File: src/rtl/seg_scan_driver.sv
// seg_scan_driver: time-multiplexed 7-segment scanner with shadowed data, blink and leading-zero blanking.
// Optional feature macro: SEG_HEX_EN (decode nibbles A-F as hex glyphs; otherwise they are blank).
// Ports:
//    clk        - clock, all logic on rising edge
//    rst        - synchronous active-high reset
//    digits     - 4*NUM_DIGITS nibbles, digit i at [4i+3:4i], captured on load
//    dp_in      - per-digit decimal point request, captured on load
//    load       - one-cycle strobe capturing digits/dp_in into shadow registers
//    blink_mask - live per-digit blink enable
//    blank_lz   - live leading-zero blanking enable
//    seg        - active-low segments {g,f,e,d,c,b,a}, registered
//    dp         - active-low decimal point, registered
//    an         - active-low digit enables, one-hot-low or all-high, registered
module seg_scan_driver #(
   parameter int NUM_DIGITS   = 4,
   parameter int CLK_DIV      = 200000,
   parameter int BLINK_FRAMES = 125
) (
   input  logic                    clk,
   input  logic                    rst,
   input  logic [4*NUM_DIGITS-1:0] digits,
   input  logic [NUM_DIGITS-1:0]   dp_in,
   input  logic                    load,
   input  logic [NUM_DIGITS-1:0]   blink_mask,
   input  logic                    blank_lz,
   output logic [6:0]              seg,
   output logic                    dp,
   output logic [NUM_DIGITS-1:0]   an
);
   localparam int CW = $clog2(CLK_DIV);
   localparam int IW = $clog2(NUM_DIGITS);
   localparam int FW = $clog2(BLINK_FRAMES + 1);
   logic [CW-1:0]           cnt;
   logic [IW-1:0]           idx;
   logic [FW-1:0]           frm;
   logic                    phase;
   logic [4*NUM_DIGITS-1:0] sh_dig;
   logic [NUM_DIGITS-1:0]   sh_dp;
   logic                    tick;
   logic                    frame_end;
   logic [NUM_DIGITS-1:0]   lz;
   logic                    zr;
   logic [3:0]              nib;
   logic                    blank;

   function automatic logic [6:0] dec(input logic [3:0] n);
      case (n)
         4'h0:    dec = 7'b1000000;
         4'h1:    dec = 7'b1111001;
         4'h2:    dec = 7'b0100100;
         4'h3:    dec = 7'b0110000;
         4'h4:    dec = 7'b0011001;
         4'h5:    dec = 7'b0010010;
         4'h6:    dec = 7'b0000010;
         4'h7:    dec = 7'b1111000;
         4'h8:    dec = 7'b0000000;
         4'h9:    dec = 7'b0011000;
`ifdef SEG_HEX_EN
         4'hA:    dec = 7'b0001000;
         4'hB:    dec = 7'b0000011;
         4'hC:    dec = 7'b1000110;
         4'hD:    dec = 7'b0100001;
         4'hE:    dec = 7'b0000110;
         default: dec = 7'b0001110;
`else
         default: dec = 7'b1111111;
`endif
      endcase
   endfunction

   assign tick      = cnt == CW'(CLK_DIV - 1);
   assign frame_end = tick && idx == IW'(NUM_DIGITS - 1);
   assign nib       = sh_dig[{idx, 2'b00} +: 4];
   assign blank     = (blank_lz & lz[idx]) | (phase & blink_mask[idx]);

   // lz[i]: digit i and every digit above it are zero; digit 0 is exempt
   always_comb begin
      zr = 1'b1;
      lz = '0;
      for (int i = NUM_DIGITS - 1; i >= 0; i--) begin
         zr    = zr & (sh_dig[4*i +: 4] == 4'd0);
         lz[i] = zr & (i > 0);
      end
   end

   always_ff @(posedge clk) begin
      if (rst) begin
         cnt    <= '0;
         idx    <= '0;
         frm    <= '0;
         phase  <= 1'b0;
         sh_dig <= '0;
         sh_dp  <= '0;
         seg    <= '1;
         dp     <= 1'b1;
         an     <= '1;
      end else begin
         cnt <= tick ? '0 : cnt + 1'b1;
         if (load) begin
            sh_dig <= digits;
            sh_dp  <= dp_in;
         end
         // outputs sample the pre-advance index and the pre-load shadow
         if (tick) begin
            idx <= (idx == IW'(NUM_DIGITS - 1)) ? '0 : idx + 1'b1;
            seg <= blank ? '1 : dec(nib);
            dp  <= blank | ~sh_dp[idx];
            an  <= blank ? '1 : ~(NUM_DIGITS'(1) << idx);
         end
         if (frame_end) begin
            frm   <= (frm == FW'(BLINK_FRAMES - 1)) ? '0 : frm + 1'b1;
            phase <= (frm == FW'(BLINK_FRAMES - 1)) ? ~phase : phase;
         end
      end
   end
endmodule
File: config.mk
export PLATFORM = ihp-sg13g2
export DESIGN_NAME = seg_scan_driver
export DESIGN_NICKNAME = d
export VERILOG_FILES = /design/src/rtl/seg_scan_driver.sv
export SDC_FILE = /design/constraint.sdc
export NUM_CORES = 1
export LEC_CHECK = 0
export ABC_AREA = 0
export BUFFER_PORTS_ARGS = -buffer_cell sg13g2_buf_2
export CAP_MARGIN = 0
export CORE_MARGIN = 20
export CORE_UTILIZATION = 45
export CTS_CLUSTER_SIZE = 6
export DETAILED_ROUTE_END_ITERATION = 7
export PLACE_DENSITY = 0.77
export SLEW_MARGIN = 30
export SYNTH_ARGS = -nofsm -noshare
export SYNTH_HDL_FRONTEND = slang
export SYNTH_SLANG_ARGS = --single-unit
File: constraint.sdc
create_clock -name clk -period 3.4 [get_ports clk]
set_clock_uncertainty 0.15 [all_clocks]
set_input_delay 0.85 -clock clk [delete_from_list [all_inputs] [get_ports clk]]
set_output_delay 0.85 -clock clk [all_outputs]
set_load 0.02 [all_outputs]
* Word level (Yosys, flattened, before mapping)
Memory sizes are Yosys's and may differ from the RTL's.
Cells that the tools add are included.
** Storage, ports and cells
- Register bits after elaboration :: 60
- ROM bits :: 112
- Bits of input ports :: 28
- Word-level logic and storage cells :: 44
- Memories kept :: 1
** Memories
- (no name shown) :: words 16, bits a word 7, rd ports 1, clocked after Yosys merged registers in 0, wr ports 0, line 47 : case (n)
** Operators by class
- Add/sub/neg operators :: 3
- Order comparisons :: 1
- Equality and inequality tests :: 3
- Shift-type cells :: 2
- Mux-type cells :: 10
- Bitwise gates (word level) :: 9
- Reductions and logical operators :: 6
** Operators by type and width (count)
- $add A18 B1 Y18 const B :: 1
- $eq A18 B18 Y1 const B :: 1
- $shiftx A16 B5 Y4 :: 1
- $mux W7 :: 2
- $logic_not A4 Y1 :: 3
- $add A7 B1 Y7 const B :: 1
- $eq A7 B7 Y1 const B :: 1
- $bmux W1 S2 :: 3
- $and A1 B1 Y1 :: 4
- $mux W4 :: 1
- $not A4 Y4 :: 1
- $shl A1 B2 Y4 const A :: 1
- $lt A2 B3 Y1 const B :: 1
- $mux W1 :: 3
- $add A2 B1 Y2 const B :: 1
- $eq A2 B2 Y1 const B :: 1
- $mux W2 :: 1
- $not A1 Y1 :: 2
- $or A1 B1 Y1 :: 2
- $reduce_and A2 Y1 :: 1
- $reduce_or A2 Y1 :: 1
- $logic_and A1 B1 Y1 :: 1

* Logic depth before layout (Yosys ltp)
Gate-level depths: netlist of run 1.
- Depth after elaboration :: 8
- Mapped depth :: 8

* Worst setup path before layout of run 1
No wires, ideal clock.
- Path kind :: input-to-reg
- Start :: input port rst
- End :: register an[1]
- Library setup time :: 0.132 ns
- Data arrival time :: 1.449 ns
- Required time :: 3.118 ns
- Setup slack :: 1.669 ns
- Stages :: 6
- Path buffers :: 2
- Path through :: buf_1 -> inv_1 -> nand3_1 -> buf_2 -> nor3_1 -> a21oi_1
** RTL lines
- from (decl) :: line 20 : input logic rst,
- to (signal assigned) :: line 108 : an <= blank ? '1 : ~(NUM_DIGITS'(1) << idx);
- to (decl) :: line 28 : output logic [NUM_DIGITS-1:0] an

* Final worst setup path of run 1
- Start :: register cnt[0]
- End :: register seg[6]
** Between the ends
- Cells in the longest elaborated chain, start to end :: 1
** Ends and longest elaborated chain
- from (decl) :: line 33 : logic [CW-1:0] cnt;
- from (signal assigned) :: line 98 : cnt <= tick ? '0 : cnt + 1'b1;
- $eq A18 B18 Y1 :: line 71 : assign tick = cnt == CW'(CLK_DIV - 1);
- to (signal assigned) :: line 106 : seg <= blank ? '1 : dec(nib);
- to (decl) :: line 26 : output logic [6:0] seg,
Every way passes these cells.
A chain may end at the register's enable or synchronous reset.

==> results of run 1 <==
-- power by group --
group | internal [mW] | switching [mW]
combinational | 0.0289 | 0.0369
clock | 0.357 | 0.201
sequential | 0.952 | 0.00766
-- flip-flops by register name (all words and copies together), names as in the netlist --
name,cells
an,4
cnt,18
dp,1
frm,7
idx,2
phase,1
seg,7
sh_dig,16
sh_dp,4
-- cell usage after synthesis, types with 7 or more instances --
| cell type | instances | area share, % |
|---|---|---|
| sg13g2_nand2_1 | 34 | 4.3 |
| sg13g2_nor2_1 | 36 | 4.5 |
| sg13g2_nand3_1 | 9 | 1.4 |
| sg13g2_nor4_1 | 9 | 1.7 |
| sg13g2_xnor2_1 | 11 | 2.8 |
| sg13g2_buf_1 | 11 | 1.4 |
| sg13g2_dfrbpq_1 | 60 | 51 |
| sg13g2_nor3_1 | 15 | 2.4 |
| sg13g2_inv_1 | 14 | 1.3 |
| sg13g2_o21ai_1 | 8 | 1.3 |
| sg13g2_xor2_1 | 12 | 3.0 |
| sg13g2_nand2b_1 | 21 | 3.3 |
| sg13g2_nor2b_1 | 7 | 1.1 |
| sg13g2_nand4_1 | 12 | 2.3 |
| sg13g2_a21oi_1 | 37 | 5.8 |
-- final cells by class --
type / instances / area (um2)
flip-flops and latches: 60 / 2940
repair buffers: 61 / 513
tie cells: 60 / 435
clock inverters: 4 / 21.8
multi-input cells: 246 / 2530
clock buffers: 17 / 392
inverters: 14 / 76.2
fillers: 674 / 5460
-- metal layers --
| metal | up-vias | part of all wire (%) |
|---|---|---|
| Metal1 | 1396 | - |
| Metal2 | 1120 | 54 |
| Metal3 | 36 | 45 |
| Metal4 | 0 | 1.4 |
| Metal5 | - | 0 |
-- worst paths after layout --
check             endpoint     start  slack (ns)
hold / removal    sh_dp[2]  sh_dp[2]        0.16
setup reg to reg    seg[6]    cnt[0]        1.44
setup / recovery    seg[6]    cnt[0]        1.44
hold reg to reg   sh_dp[2]  sh_dp[2]        0.16
-- worst max-delay path: cells and delay by family (launching register included) --
kind                   cells  cell delay (ns)
AOI/OAI and AO/OA          1             0.07
buffers and inverters      2             0.36
DFF                        1             0.23
and+or+nand+nor            4             1.04
-- cell families after synthesis --
| kind of cell | after synthesis | share of synthesized area [%] |
|---|---|---|
| multiplexers | 8 | 4.25 |
| buffers and inverters | 33 | 4.85 |
| AND/OR/NAND/NOR | 163 | 25.3 |
| flip-flops | 60 | 51.1 |
| other | 1 | 0.126 |
| AO/OA/AOI/OAI | 52 | 8.57 |
| XOR/XNOR | 23 | 5.80 |
==> flow_metrics.tcl, run 1 <==
set metrics [dict create \
    io_buffers 39 \
    power-per-cell-area_mw_per_mm2 229 \
    cp.arrival_ns 2.02 \
    post_synth.cell_area_avg_um2 16.9 \
    cts_tree "done" \
    timing.max_cap.violations 0 \
    metal3_wirelength_um 4270 \
    avgViaCountPerCell 5.52 \
    fp.coreArea_mm2 0.0124 \
    dr_total_vias 2552 \
    antenna_left 0 \
    drc_errors 0 \
    fmax_mhz 510 \
    cp-end-kind "register" \
    die_w_um 153 \
    core.rowCount 29 \
    path_class "register to register" \
    finalCritPeriodShare_pct 57.7 \
    antenna_found_initial 0 \
    layout.cells.most_common_list "sg13g2_dfrbpq_1, sg13g2_tiehi, sg13g2_buf_2" \
    number_of_max_fanout_violations_in_the_final_report 1 \
    tightest_slew_ns 0.505 \
    run_status "complete, but fails checks" \
    number_of_i_o_pins 40 \
    layout.core_utilization_pct 55.9 \
    timing.critical_path.fanout_max 8 \
    antennaDiodeCount 0 \
    synth_warnings 1 \
    fin_crit_ns 1.96 \
    tritoncts_buffer_count 17 \
    grt.metal3_usage_pct 8.87 \
    cts-resized-gates 0 \
    wl_metal2_um 5170 \
    grt_setup_unrepaired "no" \
    path_cells "nand4_1 > nor4_2 > and2_1 > buf_1 > buf_1 > nor3_1 > a21oi_1" \
    finalHoldViolCount 0 \
    via_count_of_the_first_global_routing_pass 2597 \
    stdcell_area_mm2 0.00691 \
    rr_worst_depth 7 \
    worst_skew_pair.late_latency_ns 0.33 \
    totalPowerFinal_mw 1.58 \
    holdCritPathClass "register to register" \
    report.final.setup_viol 0 \
    wl_metal4_um 138 \
    cellLeakagePower_nw 374 \
    total_placed_instance_area_mm2 0.00650 \
    cts-hold-fix-buffers 0 \
    fin_worst_hold_slack_ns 0.158 \
    cp-start-kind "register" \
    req_time_crit_path_ns 3.46 \
    fp.dieArea_mm2 0.0234 \
    grt_start_max_net_pins 17 \
    syn_to_final_growth_pct 20.0 \
    final_layout_size_suffix_gt1_share_pct 13.6 \
    drt_pass1_iterations 4 \
    detail_route.wl_per_cell_um 20.7 \
    slew-limit-headroom_pct 79.8 \
    global_routing_s_busiest_layer "Metal2" \
    cts.reportedPaths.clkPinSlew_ns 0.03 \
    post_layout_instance_count_excluding_filler_cells 462 \
    place.gp.congestion 0.507 \
    synth.ff_latch_count 60 \
    finish.net_count 488 \
    synth_seq_area_share_pct 51.1 \
    slowest_delay_ns 0.38 \
    drt_first_iter_violations 100 \
    ys.flop_type "sg13g2_dfrbpq_1" \
    global_route.usage.metal4_pct 0 \
    maxSlewViolCount 0 \
    final_total_negative_setup_slack_ns 0 \
    dp.cells 441 \
    initial_core_util_pct 46.6 \
    grt_first_pass_wirelength_um 15400 \
    syn-instance-count 340 \
    mappedNetlistArea_mm2 0.00576 \
    cts_root_buf "sg13g2_buf_4" \
    grt_use_metal2_pct 15.0 \
    routed_wl_um 9580 \
    cts.sink_count 60 \
    grtUsageTotal_pct 5.79 \
    dp.final_hpwl_um 7480 \
    peakVddDrop_mv 5.10 \
    synth_cell_type_count 32 \
    violated_checks "fanout limit" \
    clock_tree.htree_level_count 4 \
    holdPathStages 2 \
    num_tap_cells 0 \
    cell_repeated_most_along_the_worst_path "sg13g2_buf_1" \
    slowest_stage_cell_on_the_critical_path "sg13g2_nand4_1" \
    final_worst_path_setup_slack_ns 1.44 \
    cts_post_setup_buffers_inserted 0 \
    dpl_worst_slack_ns 1.39 \
    ctsLongestPathBuffers 2 \
    die_h_um 153 \
    grt_overflow_total 0 \
]
Power figures use the tool's default switching activity.
==> run 2: changes to the inputs <==
--- a/config.mk
+++ b/config.mk
@@ -12,7 +12,7 @@
 export CORE_UTILIZATION = 45
 export CTS_CLUSTER_SIZE = 6
 export DETAILED_ROUTE_END_ITERATION = 7
-export PLACE_DENSITY = 0.77
+export PLACE_DENSITY = 0.8
 export SLEW_MARGIN = 30
 export SYNTH_ARGS = -nofsm -noshare
 export SYNTH_HDL_FRONTEND = slang
==> constraint.sdc (replaced) <==
create_clock -name clk -period 1.75 [get_ports clk]
set_clock_uncertainty 0.15 [all_clocks]
set_input_delay 0.4375 -clock clk [delete_from_list [all_inputs] [get_ports clk]]
set_output_delay 0.4375 -clock clk [all_outputs]
set_load 0.02 [all_outputs]
==> run 2 against run 1 <==
Sequential share of layout area down 0.35 points. Global-route usage up 0.19 points. First-iteration DRC count up 7.0%. The flow still finishes with violations (fanout limit). Count of clock-buffer cells in the layout unchanged. Combinational power up 97%. Largest cell class unchanged. Wire length up 2.0%. Largest power group unchanged. Maximum frequency up 27%. Critical path type unchanged. Cell count up 1.1%. Setup slack worse by 1.2 ns. Hold slack worse by 0.030 ns. Non-clock buffer count up 5. Clock power up 94%.
==> flow_metrics.tcl, run 2 (synthesis gave the netlist of run 1 again) <==
set metrics [dict create \
    initial_core_util_pct 46.6 \
    cts-resized-gates 0 \
    fin_worst_hold_slack_ns 0.127 \
    holdCritPathClass "primary input to register" \
    num_tap_cells 0 \
    dp.final_hpwl_um 7500 \
    slew-limit-headroom_pct 88.5 \
    cellLeakagePower_nw 367 \
    dr_total_vias 2601 \
    largest_register_ff_count 18 \
    via_count_of_the_first_global_routing_pass 2662 \
    grt_first_pass_wirelength_um 15800 \
    finalCritPeriodShare_pct 88.5 \
    drt_pass1_iterations 4 \
    layout_top_registers "cnt: 18 flops, sh_dig: 16 flops" \
    fin_crit_ns 1.55 \
    number_of_i_o_pins 40 \
    largest_register "cnt" \
    ff_latch_area_mm2 0.00294 \
    ctsLongestPathBuffers 2 \
    slowest_delay_ns 0.32 \
    core.rowCount 29 \
    cts.reportedPaths.clkPinSlew_ns 0.03 \
    antenna_left 0 \
    worst_skew_pair.late_latency_ns 0.33 \
    clock_tree.htree_level_count 4 \
    cp.arrival_ns 1.60 \
    antennaDiodeCount 0 \
    syn_to_final_growth_pct 21.0 \
    cts-hold-fix-buffers 0 \
    tritoncts_buffer_count 17 \
    cp-end-kind "register" \
    layout.cells.most_common_list "sg13g2_dfrbpq_1, sg13g2_tiehi, sg13g2_buf_2" \
    peakVddDrop_mv 5.88 \
    grt_setup_unrepaired "no" \
    finish.net_count 493 \
    routed_wl_um 9770 \
    slowest_stage_cell_on_the_critical_path "sg13g2_mux4_1" \
    tightest_slew_ns 0.288 \
    timing.critical_path.fanout_max 8 \
    timing.max_cap.violations 0 \
    die_h_um 153 \
    power-per-cell-area_mw_per_mm2 442 \
    final_layout_size_suffix_gt1_share_pct 14.3 \
    path_class "register to register" \
    detail_route.wl_per_cell_um 20.9 \
    wl_metal2_um 4980 \
    cts_post_setup_buffers_inserted 0 \
    fp.dieArea_mm2 0.0234 \
    violated_checks "fanout limit" \
    cts.sink_count 60 \
    avgViaCountPerCell 5.57 \
    number_of_max_fanout_violations_in_the_final_report 1 \
    maxSlewViolCount 0 \
    grt_overflow_total 0 \
    req_time_crit_path_ns 1.80 \
    multi_input_area_mm2 0.00253 \
    final_total_negative_setup_slack_ns 0 \
    metal3_wirelength_um 4470 \
    antenna_found_initial 0 \
    drc_errors 0 \
    grt_start_max_net_pins 17 \
    drt_first_iter_violations 107 \
    io_buffers 39 \
    filler_cell_count 682 \
    place.gp.congestion 0.503 \
    cell_repeated_most_along_the_worst_path "sg13g2_a21oi_1" \
    cp-start-kind "register" \
    path_cells "buf_8 > mux4_1 > nor2_1 > a21oi_1 > nor4_1 > a21oi_1" \
    run_status "complete, but fails checks" \
    cts_root_buf "sg13g2_buf_4" \
    finalHoldViolCount 0 \
    fp.coreArea_mm2 0.0124 \
    report.final.setup_viol 0 \
    wl_metal4_um 321 \
    grtUsageTotal_pct 5.98 \
    cts_tree "done" \
    fmax_mhz 645 \
    die_w_um 153 \
]
[run 2: cell types whose count changed in the layout (fill, tap and decap cells not counted)]
| cell | before | now |
|---|---|---|
| sg13g2_buf_2 | 39 | 42 |
| sg13g2_buf_1 | 22 | 23 |
| sg13g2_buf_8 | 16 | 17 |
[run 2: worst max-delay path, delay by kind of cell (launching register included)]
family          cells  cell delay, ns
simple gates        2            0.38
mux                 1            0.32
flops               1            0.26
compound gates      2            0.18
buf+inv             1            0.14
[run 2: report_power, final]
part | switching [mW] | internal [mW]
logic | 0.0729 | 0.0570
registers | 0.0145 | 1.85
clock network | 0.389 | 0.694
total | 0.477 | 2.60
[run 2: per-stage QoR]
| stage | worst slack, ns | area [um2] | util, % | power (mW) | std cells |
|---|---|---|---|---|---|
| 3_5_place_dp | 0.212 | 6550 | 53.0 | 2.01 | 446 |
| 6_report | 0.201 | 6970 | 56.3 | 3.08 | 467 |
| 3_3_place_gp | 0.223 | 6550 | 53.0 | 2.00 | 446 |
| 4_1_cts | 0.200 | 6970 | 56.3 | 3.10 | 467 |
| 2_1_floorplan | 0.369 | 6190 | - | 1.96 | 399 |
| 5_1_grt | 0.0692 | 6970 | 56.3 | 3.18 | 467 |
[run 2: per-layer routing]
metal   global-route usage, %  up-vias  share of wire, %
Metal5                      0        -                 0
Metal4                 0.0585        0               3.3
Metal3                   9.94       54                46
Metal2                   14.4     1142                51
Metal1                      -     1405                 -
[run 2: final cells by class]
class / instances / area share (%)
inverter: 14 / 1.09
clock inverter: 4 / 0.312
tie: 60 / 6.25
timing repair buffer: 66 / 8.20
clock buffer: 17 / 5.62
multi-input combinational: 246 / 36.3
sequential: 60 / 42.2
[run 2: path summary, 6_finish.rpt]
kind | start | endpoint | slack, ns | cells after the start
setup / recovery | idx[0] | seg[5] | 0.20 | 6
setup reg to reg | idx[0] | seg[5] | 0.20 | 6
hold / removal | dp_in[3] | sh_dp[3] | 0.13 | 3
hold reg to reg | sh_dp[3] | sh_dp[3] | 0.15 | 2
==> run 3: changes to the inputs <==
--- a/config.mk
+++ b/config.mk
@@ -12,7 +12,7 @@
 export CORE_UTILIZATION = 45
 export CTS_CLUSTER_SIZE = 6
 export DETAILED_ROUTE_END_ITERATION = 7
-export PLACE_DENSITY = 0.8
+export PLACE_DENSITY = 0.77
 export SLEW_MARGIN = 30
 export SYNTH_ARGS = -nofsm -noshare
 export SYNTH_HDL_FRONTEND = slang
==> constraint.sdc (replaced) <==
create_clock -name clk -period 1.6 [get_ports clk]
set_clock_uncertainty 0.15 [all_clocks]
set_input_delay 0.4 -clock clk [delete_from_list [all_inputs] [get_ports clk]]
set_output_delay 0.4 -clock clk [all_outputs]
set_load 0.02 [all_outputs]
==> run 3 against run 2 <==
The run still ends with fanout limit unresolved. Critical endpoint is now seg[4]. Count of clock-buffer cells in the layout is the same. Setup slack worse by 0.15 ns. Design area grew 1.3%. Via count grew 2.1%. Clock power rose by 9%.
==> flow_metrics.tcl, run 3 (synthesis gave the netlist of run 1 again) <==
set metrics [dict create \
    run_status "complete, but fails checks" \
    violated_checks "fanout limit" \
    timing.critical_path.fanout_max 8 \
    req_time_crit_path_ns 1.66 \
    cp.arrival_ns 1.61 \
    grt_start_max_net_pins 17 \
    antennaDiodeCount 0 \
    grt_first_pass_wirelength_um 16100 \
    power-per-cell-area_mw_per_mm2 477 \
    finish.net_count 505 \
    avgViaCountPerCell 5.54 \
    fp.coreArea_mm2 0.0124 \
    worst_skew_pair.late_latency_ns 0.33 \
    regToRegStartpoint "idx[0]" \
    via_count_of_the_first_global_routing_pass 2765 \
    layout_top_registers "cnt: 18 flops, sh_dig: 16 flops" \
    place.gp.congestion 0.509 \
    cp-end-kind "register" \
    finalCritPeriodShare_pct 97.0 \
    cts_root_buf "sg13g2_buf_4" \
    path_class "register to register" \
    grt_overflow_total 0 \
    post_layout_instance_count_excluding_filler_cells 479 \
    hold_path_startpoint "rst" \
    final_layout_size_suffix_gt1_share_pct 14.8 \
    largest_register_ff_count 18 \
    largest_register "cnt" \
    cts_tree "done" \
    number_of_max_fanout_violations_in_the_final_report 1 \
    tightest_slew_ns 0.303 \
    die_h_um 153 \
    fp.dieArea_mm2 0.0234 \
    initial_core_util_pct 46.6 \
    ctsLongestPathBuffers 2 \
    layout.cells.most_common_list "sg13g2_dfrbpq_1, sg13g2_tiehi, sg13g2_buf_2" \
    dp.final_hpwl_um 7700 \
    report.final.setup_viol 0 \
    dp.cells 453 \
    final_total_negative_setup_slack_ns 0 \
    cts.reportedPaths.clkPinSlew_ns 0.03 \
    rr_worst_depth 8 \
    tritoncts_buffer_count 17 \
    holdCritPathClass "primary input to register" \
    core.rowCount 29 \
    slew-limit-headroom_pct 87.9 \
    drt_pass1_iterations 4 \
    die_w_um 153 \
    finalHoldViolCount 0 \
    cts.sink_count 60 \
    antenna_found_initial 0 \
    hold-path-endpoint "frm[6]" \
    io_buffers 39 \
    num_tap_cells 0 \
    syn_to_final_growth_pct 22.6 \
    cellLeakagePower_nw 364 \
    grtUsageTotal_pct 6.03 \
    detail_route.wl_per_cell_um 20.9 \
    drc_errors 0 \
    ff2ff_setup_slack_ns 0.05 \
    holdPathStages 2 \
    timing.max_cap.violations 0 \
    clock_tree.htree_level_count 4 \
    drt_first_iter_violations 127 \
    number_of_i_o_pins 40 \
    cp-start-kind "register" \
    grt_setup_unrepaired "no" \
    timing.rr.end "seg[4]" \
    fin_worst_hold_slack_ns 0.0920 \
    fmax_mhz 645 \
    dr_total_vias 2655 \
    fin_crit_ns 1.55 \
    peakVddDrop_mv 4.30 \
    antenna_left 0 \
    maxSlewViolCount 0 \
    routed_wl_um 10000 \
]
-- run 3: cell count changes in the layout (fill, tap and decap cells not counted), sizes merged --
| cell | previous run | this run |
|---|---|---|
| buf | 83 | 95 |
-- run 3: what timing repair did --
action | CTS | global route
setup buffers | 0 | 5
setup endpoints to repair | 0 | 26
hold buffers | 0 | 0
gates resized for setup | 0 | 4
-- run 3: layout make-up --
type                       instances  area [um2]
fill                             680        5310
sequential                        60        2940
multi-input combinational        246        2540
timing repair buffer              78         651
tie                               60         435
clock buffer                      17         392
inverter                          14        76.2
clock inverter                     4        21.8
-- run 3: per-layer routing --
metal | vias up | GRT usage [%] | wire length [um]
Metal5 | - | 0 | 15
Metal1 | 1430 | - | -
Metal3 | 59 | 9.97 | 4510
Metal4 | 2 | 0 | 298
Metal2 | 1164 | 14.7 | 5170
-- run 3: worst max-delay path by stage --
stage	start	end	slack [ns]	depth (start not counted)
6_report	idx[0]	seg[4]	0.05	8
5_1_grt	idx[0]	seg[5]	0.004	7
4_1_cts	cnt[0]	frm[2]	0.05	6
3_5_place_dp	cnt[0]	frm[2]	0.07	6
3_3_place_gp	idx[0]	seg[6]	0.13	6
2_1_floorplan	cnt[1]	frm[0]	0.22	7
-- run 3: metrics by stage --
step	setup slack (ns)	util, %	cell area (um2)	power (mW)
after floorplan	0.219	-	6190	2.15
after global placement	0.133	53.3	6600	2.19
after detailed placement	0.0721	53.3	6600	2.20
after CTS	0.0505	56.7	7010	3.39
after global routing	0.00363	57.1	7060	3.48
final	0.0486	57.1	7060	3.37
-- run 3: worst max-delay path: stages, from the launching register on --
cell	delay, ns
sg13g2_dfrbpq_1	0.30
sg13g2_buf_2	0.17
sg13g2_mux2_1	0.18
sg13g2_nand3_1	0.05
sg13g2_nand3_1	0.08
sg13g2_buf_1	0.15
sg13g2_buf_1	0.11
sg13g2_nor4_1	0.18
sg13g2_nor2_1	0.06
-- run 3: where the power goes --
part | switching, mW | internal (mW) | total (mW)
combinational | 0.0828 | 0.0650 | 0.148
clock | 0.423 | 0.758 | 1.18
sequential | 0.0168 | 2.02 | 2.04
